File: src/rtl/alu_share_arbiter.sv
// alu_share_arbiter: time-shares one combinational ALU between two requesters.
// Requester 0 is the main datapath and requester 1 is an auxiliary unit.
// One operation is in flight at a time: IDLE (grant) -> EXEC (ALU evaluates
// the registered operands) -> RESP (result held until the granted requester
// accepts it). When both requesters are valid, the grant alternates between them.
module alu_share_arbiter (
  input  logic        Clk,
  input  logic        Rst_n,
  input  logic [1:0]  Req_Valid,
  output logic [1:0]  Req_Ready,
  input  logic [31:0] Req0_A,
  input  logic [31:0] Req0_B,
  input  logic [3:0]  Req0_Ctrl,
  input  logic [31:0] Req1_A,
  input  logic [31:0] Req1_B,
  input  logic [3:0]  Req1_Ctrl,
  output logic [1:0]  Resp_Valid,
  input  logic [1:0]  Resp_Ready,
  output logic [31:0] Resp_Result,
  output logic        Resp_Zero,
  output logic        Resp_Err,
  output logic [31:0] Alu_A,
  output logic [31:0] Alu_B,
  output logic [3:0]  Alu_Ctrl,
  input  logic [31:0] Alu_Result,
  input  logic        Alu_Zero
);

  typedef enum logic [1:0] {
    IDLE = 2'd0,
    EXEC = 2'd1,
    RESP = 2'd2
  } state_t;

  state_t state_reg;
  state_t state_next;
  logic   grant_reg;       // requester that owns the in-flight operation
  logic   last_grant_reg;  // most recent grant; the other requester wins a tie
  logic   arb_sel;         // requester picked by the arbiter this cycle
  logic   ctrl_legal;

  // Decode the registered control code against the ALU's supported operations.
  always_comb begin
    ctrl_legal = 1'b0;
    case (Alu_Ctrl)
      4'b0000, 4'b0001, 4'b0010, 4'b0110, 4'b0111, 4'b1100: ctrl_legal = 1'b1;
      default: ctrl_legal = 1'b0;
    endcase
  end

  // Arbitration, next-state logic and the handshake outputs.
  always_comb begin
    state_next = state_reg;
    Req_Ready  = 2'b00;
    Resp_Valid = 2'b00;
    arb_sel    = 1'b0;
    case (Req_Valid)
      2'b01:   arb_sel = 1'b0;
      2'b10:   arb_sel = 1'b1;
      2'b11:   arb_sel = ~last_grant_reg;
      default: arb_sel = 1'b0;
    endcase
    case (state_reg)
      IDLE: begin
        if (|Req_Valid) begin
          Req_Ready[arb_sel] = 1'b1;
          state_next         = EXEC;
        end
      end
      EXEC: state_next = RESP;
      RESP: begin
        Resp_Valid[grant_reg] = 1'b1;
        if (Resp_Ready[grant_reg]) begin
          state_next = IDLE;
        end
      end
      default: state_next = IDLE;
    endcase
  end

  // State register, operand capture and the response register.
  always_ff @(posedge Clk) begin
    if (!Rst_n) begin
      state_reg      <= IDLE;
      grant_reg      <= 1'b0;
      last_grant_reg <= 1'b1;
      Alu_A          <= 32'd0;
      Alu_B          <= 32'd0;
      Alu_Ctrl       <= 4'd0;
      Resp_Result    <= 32'd0;
      Resp_Zero      <= 1'b0;
      Resp_Err       <= 1'b0;
    end else begin
      state_reg <= state_next;
      case (state_reg)
        IDLE: begin
          if (|Req_Valid) begin
            grant_reg      <= arb_sel;
            last_grant_reg <= arb_sel;
            Alu_A          <= arb_sel ? Req1_A    : Req0_A;
            Alu_B          <= arb_sel ? Req1_B    : Req0_B;
            Alu_Ctrl       <= arb_sel ? Req1_Ctrl : Req0_Ctrl;
          end
        end
        EXEC: begin
          // Zero reports operand equality, so it is kept even for illegal codes.
          Resp_Result <= ctrl_legal ? Alu_Result : 32'd0;
          Resp_Zero   <= Alu_Zero;
          Resp_Err    <= ~ctrl_legal;
        end
        RESP: begin
          if (Resp_Ready[grant_reg]) begin
            Resp_Result <= 32'd0;
            Resp_Err    <= 1'b0;
          end
        end
        default: ;
      endcase
    end
  end

endmodule

File: config.mk
export PLATFORM = asap7
export DESIGN_NAME = alu_share_arbiter
export DESIGN_NICKNAME = d
export VERILOG_FILES = /design/src/rtl/alu_share_arbiter.sv
export SDC_FILE = /design/constraint.sdc
export NUM_CORES = 1
export LEC_CHECK = 0
export BUFFER_PORTS_ARGS = -buffer_cell BUFx2_ASAP7_75t_R
export CAP_MARGIN = 20
export CORE_UTILIZATION = 50
export CORNER = TC
export CTS_BUF_LIST = BUFx4_ASAP7_75t_R BUFx8_ASAP7_75t_R BUFx16f_ASAP7_75t_R
export CTS_CLUSTER_DIAMETER = 25
export DETAILED_ROUTE_END_ITERATION = 10
export GPL_TIMING_DRIVEN = 0
export PLACE_DENSITY = 0.87
export SYNTH_ARGS = -nofsm -noshare
export SYNTH_HDL_FRONTEND = slang
export SYNTH_SLANG_ARGS = --single-unit
File: constraint.sdc
# times in ps, capacitances in fF
create_clock -name Clk -period 795 [get_ports Clk]
set_clock_uncertainty 20 [all_clocks]
set_input_delay 39.75 -clock Clk [delete_from_list [all_inputs] [get_ports Clk]]
set_output_delay 39.75 -clock Clk [all_outputs]
set_load 10 [all_outputs]
File: asap7_excerpts/config.mk
# From asap7/config.mk (excerpt)
# The design's config.mk overrides what is set with ?=.
export DONT_USE_CELLS          = *x1p*_ASAP7* *xp*_ASAP7*
export DONT_USE_CELLS          += SDF* ICG*
export PLACE_DENSITY ?= 0.60
export MIN_ROUTING_LAYER       ?= M2
export MIN_CLK_ROUTING_LAYER   ?= M4
export MAX_ROUTING_LAYER       ?= M7
File: asap7_excerpts/tech.lef
# From asap7/lef/asap7_tech_1x_201209.lef (excerpt)
LAYER M1
  TYPE ROUTING ;
  DIRECTION VERTICAL ;
  PITCH 0.036 ;
  WIDTH 0.018 ;
END M1
LAYER M2
  TYPE ROUTING ;
  DIRECTION HORIZONTAL ;
  WIDTH 0.018 ;
  PITCH 0.045 0.036 ;
END M2
LAYER M3
  TYPE ROUTING ;
  DIRECTION VERTICAL ;
  PITCH 0.036 ;
  WIDTH 0.018 ;
END M3
LAYER M4
  TYPE ROUTING ;
  DIRECTION HORIZONTAL ;
  PITCH 0.048 ;
  WIDTH 0.024 ;
END M4
LAYER M5
  TYPE ROUTING ;
  DIRECTION VERTICAL ;
  PITCH 0.048 ;
  WIDTH 0.024 ;
END M5
LAYER M6
  TYPE ROUTING ;
  DIRECTION HORIZONTAL ;
  PITCH 0.064 ;
  WIDTH 0.032 ;
END M6
LAYER M7
  TYPE ROUTING ;
  DIRECTION VERTICAL ;
  PITCH 0.064 ;
  WIDTH 0.032 ;
  TYPE ROUTING ;
  DIRECTION VERTICAL ;
END M7
# From asap7/lef/asap7sc7p5t_28_R_1x_220121a.lef (excerpt)
SITE asap7sc7p5t
  CLASS CORE ;
  SIZE 0.054 BY 0.270 ;
END asap7sc7p5t
File: asap7_excerpts/setRC.tcl
# From asap7/setRC.tcl (excerpt)
# Resistance in kohm and capacitance in fF, per um of wire. Final timing uses extracted values instead.
set_layer_rc -layer M2 -resistance 4.62311E-02 -capacitance 1.84542E-01
set_layer_rc -layer M3 -resistance 3.63251E-02 -capacitance 1.53955E-01
set_layer_rc -layer M4 -resistance 2.03083E-02 -capacitance 1.89434E-01
set_layer_rc -layer M5 -resistance 1.93005E-02 -capacitance 1.71593E-01
set_layer_rc -layer M6 -resistance 1.18619E-02 -capacitance 1.76146E-01
set_layer_rc -layer M7 -resistance 1.25311E-02 -capacitance 1.47030E-01
set_wire_rc -signal -resistance 3.23151E-02 -capacitance 1.73323E-01
set_wire_rc -clock -resistance 5.13971E-02 -capacitance 1.44549E-01
File: asap7_excerpts/cells.lib
/* Parts of the Liberty data used for synthesis and timing (excerpt, values as in the source).
   Cells: for some kinds of gate, the type with the most instances after synthesis of the first run.
   It also covers part of the worst setup path after layout of the first run. Delay tables are given
   for some arcs of that path, cut to the rows and columns near its slews and loads. Of an arc's
   conditions, only those that set its delay on the path are kept. All files have the units and
   conditions of the first. Everything else is left out. */
/* asap7/lib/NLDM/asap7sc7p5t_AO_RVT_TT_nldm_211120.lib.gz */
library (asap7sc7p5t_AO_RVT_TT_nldm_211120) {
  delay_model : table_lookup;
  capacitive_load_unit (1,ff);
  leakage_power_unit : "1pW";
  time_unit : "1ps";
  voltage_unit : "1V";
  input_threshold_pct_fall : 50;
  input_threshold_pct_rise : 50;
  nom_temperature : 25;
  nom_voltage : 0.7;
  output_threshold_pct_fall : 50;
  output_threshold_pct_rise : 50;
  slew_lower_threshold_pct_fall : 10;
  slew_lower_threshold_pct_rise : 10;
  slew_upper_threshold_pct_fall : 90;
  slew_upper_threshold_pct_rise : 90;
  operating_conditions (PVT_0P7V_25C) {
    process : 1;
    temperature : 25;
    voltage : 0.7;
  }
  cell (AO222x2_ASAP7_75t_R) {
    area : 0.17496;
    leakage_power () {
      value : 205.099;
    }
    pin (Y) {
      direction : output;
      function : "(A1 * A2) + (B1 * B2) + (C1 * C2)";
    }
    pin (A1) {
      direction : input;
      capacitance : 0.547959;
      rise_capacitance : 0.540763;
      fall_capacitance : 0.547959;
    }
    pin (A2) {
      direction : input;
      capacitance : 0.514666;
      rise_capacitance : 0.51466;
      fall_capacitance : 0.514666;
    }
    pin (B1) {
      direction : input;
      capacitance : 0.544398;
      rise_capacitance : 0.537763;
      fall_capacitance : 0.544398;
    }
    pin (B2) {
      direction : input;
      capacitance : 0.499046;
      rise_capacitance : 0.499046;
      fall_capacitance : 0.497786;
    }
    pin (C1) {
      direction : input;
      capacitance : 0.589144;
      rise_capacitance : 0.589144;
      fall_capacitance : 0.588244;
    }
    pin (C2) {
      direction : input;
      capacitance : 0.545787;
      rise_capacitance : 0.545787;
      fall_capacitance : 0.538596;
    }
  }
}
/* asap7/lib/NLDM/asap7sc7p5t_INVBUF_RVT_TT_nldm_220122.lib.gz */
library (asap7sc7p5t_INVBUF_RVT_TT_nldm_211120) {
  lu_table_template (delay_template_7x7_x1) {
    variable_1 : input_net_transition;
    variable_2 : total_output_net_capacitance;
  }
  cell (BUFx2_ASAP7_75t_R) {
    area : 0.0729;
    pin (Y) {
      direction : output;
      function : "A";
      timing () {
        related_pin : "A";
        timing_sense : positive_unate;
        timing_type : combinational;
        cell_fall (delay_template_7x7_x1) {
          index_1 ("10, 20, 40");
          index_2 ("5.76, 11.52");
          values ( \
            "28.4881, 38.1668", \
            "32.0155, 41.7962", \
            "38.7057, 48.4234" \
          );
        }
      }
    }
    pin (A) {
      direction : input;
      capacitance : 0.534279;
      rise_capacitance : 0.534279;
      fall_capacitance : 0.53423;
    }
  }
  cell (BUFx6f_ASAP7_75t_R) {
    area : 0.1458;
    pin (Y) {
      direction : output;
      function : "A";
      timing () {
        related_pin : "A";
        timing_sense : positive_unate;
        timing_type : combinational;
        cell_fall (delay_template_7x7_x1) {
          index_1 ("10, 20");
          index_2 ("5.76, 11.52, 23.04");
          values ( \
            "19.9362, 23.7036, 30.4251", \
            "23.4789, 27.2467, 33.9522" \
          );
        }
      }
    }
    pin (A) {
      direction : input;
      capacitance : 1.20287;
      rise_capacitance : 1.20169;
      fall_capacitance : 1.20287;
    }
  }
  cell (INVx1_ASAP7_75t_R) {
    area : 0.04374;
    leakage_power () {
      value : 51.1588;
    }
    pin (Y) {
      direction : output;
      function : "!A";
    }
    pin (A) {
      direction : input;
      capacitance : 0.619928;
      rise_capacitance : 0.619928;
      fall_capacitance : 0.619647;
    }
  }
}
/* asap7/lib/NLDM/asap7sc7p5t_OA_RVT_TT_nldm_211120.lib.gz */
library (asap7sc7p5t_OA_RVT_TT_nldm_211120) {
  lu_table_template (delay_template_7x7_x1) {
    variable_1 : input_net_transition;
    variable_2 : total_output_net_capacitance;
  }
  cell (OA211x2_ASAP7_75t_R) {
    area : 0.11664;
    pin (Y) {
      direction : output;
      function : "(A1 * B * C) + (A2 * B * C)";
      timing () {
        related_pin : "C";
        timing_sense : positive_unate;
        timing_type : combinational;
        when : "(A1 * A2 * B)";
        cell_fall (delay_template_7x7_x1) {
          index_1 ("10, 20");
          index_2 ("1.44, 2.88");
          values ( \
            "38.6479, 42.7264", \
            "42.104, 46.1781" \
          );
        }
      }
    }
    pin (A1) {
      direction : input;
      capacitance : 0.488092;
      rise_capacitance : 0.483123;
      fall_capacitance : 0.488092;
    }
    pin (A2) {
      direction : input;
      capacitance : 0.516908;
      rise_capacitance : 0.516651;
      fall_capacitance : 0.516908;
    }
    pin (B) {
      direction : input;
      capacitance : 0.393812;
      rise_capacitance : 0.393812;
      fall_capacitance : 0.387549;
    }
    pin (C) {
      direction : input;
      capacitance : 0.404454;
      rise_capacitance : 0.404454;
      fall_capacitance : 0.395856;
    }
  }
}
/* asap7/lib/NLDM/asap7sc7p5t_SEQ_RVT_TT_nldm_220123.lib */
library (asap7sc7p5t_SEQ_RVT_TT_nldm_220123) {
  lu_table_template (delay_template_7x7) {
    variable_1 : input_net_transition;
    variable_2 : total_output_net_capacitance;
  }
  cell (DFFHQNx1_ASAP7_75t_R) {
    area : 0.2916;
    leakage_power () {
      value : 229.737;
    }
    pin (QN) {
      direction : output;
      function : "IQN";
      timing () {
        related_pin : "CLK";
        timing_sense : non_unate;
        timing_type : rising_edge;
        cell_fall (delay_template_7x7) {
          index_1 ("20, 40");
          index_2 ("2.88, 5.76, 11.52");
          values ( \
            "63.9543, 76.3841, 97.0178", \
            "69.5821, 82.014, 102.663" \
          );
        }
      }
    }
    pin (CLK) {
      direction : input;
      capacitance : 0.474736;
      rise_capacitance : 0.474467;
      fall_capacitance : 0.474736;
    }
    pin (D) {
      direction : input;
      capacitance : 0.558822;
      rise_capacitance : 0.558822;
      fall_capacitance : 0.555706;
    }
    ff (IQN,IQNN) {
      clocked_on : "CLK";
      next_state : "!D";
    }
  }
}
/* asap7/lib/NLDM/asap7sc7p5t_SIMPLE_RVT_TT_nldm_211120.lib.gz */
library (asap7sc7p5t_SIMPLE_RVT_TT_nldm_211120) {
  lu_table_template (delay_template_7x7_x1) {
    variable_1 : input_net_transition;
    variable_2 : total_output_net_capacitance;
  }
  cell (AND2x4_ASAP7_75t_R) {
    area : 0.1458;
    pin (Y) {
      direction : output;
      function : "(A * B)";
      timing () {
        related_pin : "B";
        timing_sense : positive_unate;
        timing_type : combinational;
        cell_fall (delay_template_7x7_x1) {
          index_1 ("40, 80, 160");
          index_2 ("2.88, 5.76");
          values ( \
            "29.9107, 33.0329", \
            "38.7101, 42.114", \
            "51.1006, 54.7865" \
          );
        }
      }
    }
    pin (A) {
      direction : input;
      capacitance : 1.02282;
      rise_capacitance : 1.02282;
      fall_capacitance : 1.00014;
    }
    pin (B) {
      direction : input;
      capacitance : 0.986417;
      rise_capacitance : 0.98545;
      fall_capacitance : 0.986417;
    }
  }
}
# Use of the excerpt's cells after synthesis of the first run
# synth_cells_by_type
lib_cell	n	total_area_um2
DFFHQNx1	106	30.910
INVx1	106	4.636
AO222x2	68	11.897
BUFx2	27	1.968
AND2x4	14	2.041
BUFx6f	8	1.166
OA211x2	2	0.233
types not in the excerpt (14)	120	11.795
all cells	451	64.648

# Cell delays on the worst setup path of the routed design of the first run
# With extracted wires. A load is pins plus wire; the timer also models wire resistance, so a delay can differ from the table's value at that load.
# layout_path_start
path_kind	register to output
launch_clk_at_ps	65.8
# layout_arcs
lib_cell	arc	edges	input_wire_delay_ps	input_slew_ps	load_fF	cell_delay_ps	out_arrival_ps
DFFHQNx1	CLK to QN	rise to fall	0.0	30.5	5.76	79.1	144.9
AND2x4	B to Y	fall to fall	0.4	54.5	3.43	33.6	178.9
OA211x2	C to Y	fall to fall	0.3	12.3	1.22	38.8	218.1
BUFx6f	A to Y	fall to fall	0.0	14.5	10.64	23.4	241.6
BUFx6f	A to Y	fall to fall	1.7	19.6	7.23	23.9	267.1
BUFx2	A to Y	fall to fall	1.1	14.2	10.41	36.8	305.0
# layout_path_end
arrival_time_ps	306.7
required_ps	735.2
setup_slack_ps	428.6

==> impl_metrics.env, run 1 <==
export IMPL_synth_area_per_cell_um2=0.143
export IMPL_grt_max_degree=18
export IMPL_route_m4_wl_um=312
export IMPL_period_needed_ps=366
export IMPL_m3_wirelength_mm=1.14
export IMPL_m4_usage_pct=6.98
export IMPL_viasPerCell=6.74
export IMPL_dieArea_um2=179
export IMPL_slew_headroom_pct=80.5
export IMPL_power_density_nw_per_um2=4410
export IMPL_syn_cell_area_um2=64.6
export IMPL_crit_fanout=10
export IMPL_critPathKind="flip-flop to output pin"
export IMPL_m2Wirelength_um=693
export IMPL_die_w_um=13.4
export IMPL_placed_area_um2=87.5
export IMPL_setup_worst_path_start_class="flip-flop"
export IMPL_grtUsagem2_pct=26.4
export IMPL_ios=281
export IMPL_grt_pass1_vias=6649
export IMPL_maxCapViolations=0
export IMPL_cts_max_path_buffers=2
export IMPL_fin_setup_tns_ps=0
export IMPL_drt_pass1_iterations=4
export IMPL_grtUsagem3_pct=29.2
export IMPL_power_total_w=0.000459
export IMPL_final_setup_viol_count=0
export IMPL_worst_ep_arrival_time_ps=307
export IMPL_die_h_um=13.4
export IMPL_synth_top_area_cell="DFFHQNx1"
export IMPL_fill_cells=471
export IMPL_clockRootBuffer="BUFx4"
export IMPL_top_regs="Alu_A x32, Alu_B x32, Resp_Result x32"
export IMPL_status="finished, final reports clean"
export IMPL_drt_iter0_drc=130
export IMPL_yosysWarnings=1
export IMPL_start_util_pct=51.5
export IMPL_num_vias=6943
export IMPL_synth_top_flop_cell="DFFHQNx1"
export IMPL_design_area_um2=104
export IMPL_fin_cells=1030
export IMPL_postRouteAntennaNets=0
export IMPL_rsz0062_at_grt="no"
export IMPL_path_clk_slew_ps=30
export IMPL_post_place_cells=813
export IMPL_cp_end_kind="output pin"
export IMPL_grt_util_all_layers_pct=14.1
export IMPL_finalHoldViolCount=0
export IMPL_postSynthCellCount=451
export IMPL_tritoncts="done"
export IMPL_r2r_start="state_reg[0]"
export IMPL_grt_pass1_wl_mm=3.20
export IMPL_tightest_slew_ps=62.4
export IMPL_drt_total_wl_mm=2.31
export IMPL_rows=41
export IMPL_p_leak_nw=95.4
export IMPL_numCtsBuffers=9
export IMPL_fin_nets=1120
export IMPL_regArea_um2=30.9
export IMPL_vdd_drop_max_mv=1.95
export IMPL_grt_busiest_layer="M3"
export IMPL_postSynth_asyncResetShare_pct=0
export IMPL_synth_top_area_share_pct=47.8
export IMPL_synth_seq_area_share_pct=47.8
export IMPL_hp_start="Req_Valid[0]"
export IMPL_clock_sinks=106
export IMPL_drive_gt1_share_pct=72.5
export IMPL_clk_latency_ps=69
export IMPL_hold_class="input pin to flip-flop"
export IMPL_crit_start="state_reg[0]"
export IMPL_multi_input_area_um2=25.6
export IMPL_ys_seq_elements=106
export IMPL_slew_violations=0
export IMPL_max_freq_mhz=2730
export IMPL_finalCritPeriodShare_pct=46.1
export IMPL_post_cts_resized=0
export IMPL_area_delta_synth_final_pct=60.7
export IMPL_syn_num_nets=626
export IMPL_worstPathRequired_ps=735
export IMPL_synth_area_leaders="DFFHQNx1 48%, AO222x2 18%, AND2x2 7.8%, INVx1 7.2%, AO32x1 5.8%"
export IMPL_yosysUniqueCellTypes=21
export IMPL_drc=0
export IMPL_port_buffers=280
export IMPL_post_dp_hpwl_mm=1.42
export IMPL_wl_per_cell_um=2.24
export IMPL_gr_total_overflow=0
export IMPL_worst_hold_slack_ps=0.738
export IMPL_core_um2=126
export IMPL_htree_levels=3
export IMPL_num_antenna_cells=0
export IMPL_synthTopCellsByCount="106 x DFFHQNx1, 106 x INVx1, 68 x AO222x2"
export IMPL_place_congestion=0.578
==> logic make-up (layout without fill, tap and decap cells) <==
| group | after synthesis | after routing | share of synthesized area [%] |
|---|---|---|---|
| DFF | 106 | 106 | 47.8 |
| buffers and inverters | 145 | 642 | 12.6 |
| xor gates and xnor gates | 1 | 1 | 0.248 |
| and+or+nand+nor | 87 | 87 | 13.1 |
| AOI/OAI and AO/OA | 112 | 112 | 26.3 |
==> cell usage in the layout, fill, tap and decap left out, types with 6 or more instances in the layout <==
cell and n:
DFFHQNx1 106, AO32x1 32, BUFx2 510, INVx1 106, AND2x4 14, BUFx4 9
BUFx6f 8, AO222x2 68, AND2x2 58, OA21x2 6
==> final timing paths <==
path,endpoint,cells after the start,slack (ps)
setup / recovery,Req_Ready[1],5,429
hold / removal,state_reg[0],3,0.7
hold reg to reg,Resp_Err,1,31
setup reg to reg,Alu_A[0],7,480
==> area by class of cell <==
| class | instances | share of cell area, % |
|---|---|---|
| Multi-Input combinational cell | 200 | 24.7 |
| Sequential cell | 106 | 29.8 |
| Clock inverter | 5 | 0.674 |
| Clock buffer | 9 | 0.884 |
| Timing Repair Buffer | 483 | 33.9 |
| Buffer | 39 | 3.35 |
| Tap cell | 82 | 2.30 |
| Inverter | 106 | 4.46 |
==> through the flow <==
stage                     util, %  setup WS, ps
final                        82.7           429
after global routing         82.7           421
after CTS                    80.6           432
after detailed placement     69.7           504
after global placement       69.7           506
after floorplan                 -           520
==> power breakdown <==
part | leakage, nW | total, W | internal [W] | switching [W]
logic | 70.0 | 0.000195 | 0.0000870 | 0.000108
registers | 23.7 | 0.000184 | 0.000178 | 0.00000564
clock network | 1.68 | 0.0000795 | 0.0000245 | 0.0000550
==> critical path, stage by stage (launching register included) <==
cell	delay, ps
DFFHQNx1	79
AND2x4	34
OA211x2	39
BUFx6f	23
BUFx6f	24
BUFx2	37
==> routing by layer <==
layer	vias to the layer above	part of all wire, %
M1	2589	-
M2	3515	30
M3	683	49
M4	156	14
M5	0	7.2
M6	0	0
M7	-	0
==> what timing repair did <==
item,4_1_cts,5_1_grt
hold endpoints to repair,101,19
hold buffers,166,37
setup endpoints to repair,0,0
setup buffers,0,0
Power figures use the tool's default switching activity.
==> inputs of run 2 (changes only) <==
--- a/config.mk
+++ b/config.mk
@@ -7,13 +7,13 @@
 export LEC_CHECK = 0
 export BUFFER_PORTS_ARGS = -buffer_cell BUFx2_ASAP7_75t_R
 export CAP_MARGIN = 20
-export CORE_UTILIZATION = 50
+export CORE_UTILIZATION = 46
 export CORNER = TC
 export CTS_BUF_LIST = BUFx4_ASAP7_75t_R BUFx8_ASAP7_75t_R BUFx16f_ASAP7_75t_R
 export CTS_CLUSTER_DIAMETER = 25
 export DETAILED_ROUTE_END_ITERATION = 10
 export GPL_TIMING_DRIVEN = 0
-export PLACE_DENSITY = 0.87
+export PLACE_DENSITY = 0.81
 export SYNTH_ARGS = -nofsm -noshare
 export SYNTH_HDL_FRONTEND = slang
 export SYNTH_SLANG_ARGS = --single-unit
==> constraint.sdc (replaced) <==
# times in ps, capacitances in fF
create_clock -name Clk -period 340 [get_ports Clk]
set_clock_uncertainty 20 [all_clocks]
set_input_delay 17 -clock Clk [delete_from_list [all_inputs] [get_ports Clk]]
set_output_delay 17 -clock Clk [all_outputs]
set_load 10 [all_outputs]
==> impl_metrics.env, run 2 (synthesis results as in run 1) <==
export IMPL_tightest_slew_ps=56.0
export IMPL_tritoncts="done"
export IMPL_finalCritPeriodShare_pct=96.4
export IMPL_final_cell_mix="680 x BUFx2, 106 x DFFHQNx1, 106 x INVx1"
export IMPL_setup_worst_path_start_class="flip-flop"
export IMPL_path_clk_slew_ps=30
export IMPL_max_freq_mhz=3050
export IMPL_drc=0
export IMPL_grt_pass1_wl_mm=3.27
export IMPL_numCtsBuffers=9
export IMPL_grt_max_degree=18
export IMPL_fin_nets=1291
export IMPL_crit_fanout=10
export IMPL_num_antenna_cells=0
export IMPL_r2r_cells=8
export IMPL_drt_pass1_iterations=4
export IMPL_drt_total_wl_mm=2.74
export IMPL_power_density_nw_per_um2=9800
export IMPL_clock_sinks=106
export IMPL_rows=43
export IMPL_postRouteAntennaNets=0
export IMPL_num_vias=7986
export IMPL_dieArea_um2=192
export IMPL_fin_setup_tns_ps=0
export IMPL_ios=281
export IMPL_p_leak_nw=111
export IMPL_drt_iter0_drc=181
export IMPL_final_setup_viol_count=0
export IMPL_finalHoldViolCount=13
export IMPL_slew_headroom_pct=82.5
export IMPL_violations="hold timing"
export IMPL_grt_util_all_layers_pct=13.3
export IMPL_clockRootBuffer="BUFx4"
export IMPL_period_needed_ps=328
export IMPL_grt_pass1_vias=6658
export IMPL_cts_max_path_buffers=2
export IMPL_core_um2=137
export IMPL_layout_commonest_cell="BUFx2"
export IMPL_slew_violations=0
export IMPL_cp_end_kind="output pin"
export IMPL_drive_gt1_share_pct=76.7
export IMPL_gr_total_overflow=0
export IMPL_top_regs="Alu_A x32, Alu_B x32, Resp_Result x32"
export IMPL_worstPathRequired_ps=303
export IMPL_multi_input_area_um2=25.6
export IMPL_vdd_drop_max_mv=5.01
export IMPL_post_dp_hpwl_mm=1.42
export IMPL_power_total_w=0.00114
export IMPL_status="finished with violations"
export IMPL_clk_latency_ps=69
export IMPL_worst_hold_slack_ps=-22.3
export IMPL_area_delta_synth_final_pct=80.2
export IMPL_viasPerCell=6.62
export IMPL_hold_class="input pin to flip-flop"
export IMPL_wl_per_cell_um=2.27
export IMPL_worst_ep_arrival_time_ps=291
export IMPL_hold_path_cell_count=3
export IMPL_critPathKind="flip-flop to output pin"
export IMPL_fill_cells=482
export IMPL_rsz0062_at_grt="no"
export IMPL_die_h_um=13.9
export IMPL_post_cts_resized=0
export IMPL_port_buffers=280
export IMPL_place_congestion=0.608
export IMPL_die_w_um=13.9
export IMPL_regArea_um2=30.9
export IMPL_start_util_pct=47.1
export IMPL_maxCapViolations=0
export IMPL_htree_levels=3
## run 2: layout make-up
| cell class | count | area share, % |
|---|---|---|
| tap | 86 | 2.15 |
| buffer | 39 | 2.99 |
| clock inverter | 5 | 0.400 |
| clock buffer | 11 | 1.03 |
| inverter | 106 | 3.98 |
| sequential | 106 | 26.5 |
| multi-input combinational | 200 | 22.0 |
| timing repair buffer | 654 | 40.9 |
## run 2: worst max-delay path, cell delays in order, from the launching register on
cell,delay [ps]
DFFHQNx1,67
AND2x4,30
OA211x2,39
BUFx6f,24
BUFx6f,24
BUFx2,37
## run 2: per-stage QoR
stage          util [%]  instances  setup slack (ps)  area, um2
5_1_grt            84.9       1207              1.99        117
2_1_floorplan         -        451              65.0       64.6
3_5_place_dp       63.8        817              49.2       87.6
6_report           84.9       1207              12.3        117
4_1_cts            74.0       1003              12.1        102
3_3_place_gp       63.8        817              50.0       87.6
## run 2: path summary, 6_finish.rpt
kind,slack (ps),startpoint,endpoint
max reg2reg,27,state_reg[1],Alu_A[7]
min,-22,Req_Valid[1],state_reg[0]
max,12,state_reg[1],Req_Ready[1]
min reg2reg,51,Resp_Err,Resp_Err
## run 2: routing by layer
layer	vias to the layer above	GRT usage [%]	wire, um
M4	190	5.05	334
M6	2	0	5
M5	6	7.45	191
M1	2933	-	-
M3	777	27.3	1420
M7	-	0	3
M2	4078	25.6	790
## run 2: timing repair
action,4_1_cts,5_1_grt
setup buffers,1,0
setup endpoints to repair,1,0
hold buffers,169,204
endpoints found under the hold margin,106,84
## run 2: power breakdown
part,switching (W),internal [W],leakage (nW)
Clock,0.000130,0.0000712,2.00
Combinational,0.000272,0.000238,85.6
Sequential,0.0000135,0.000417,23.7
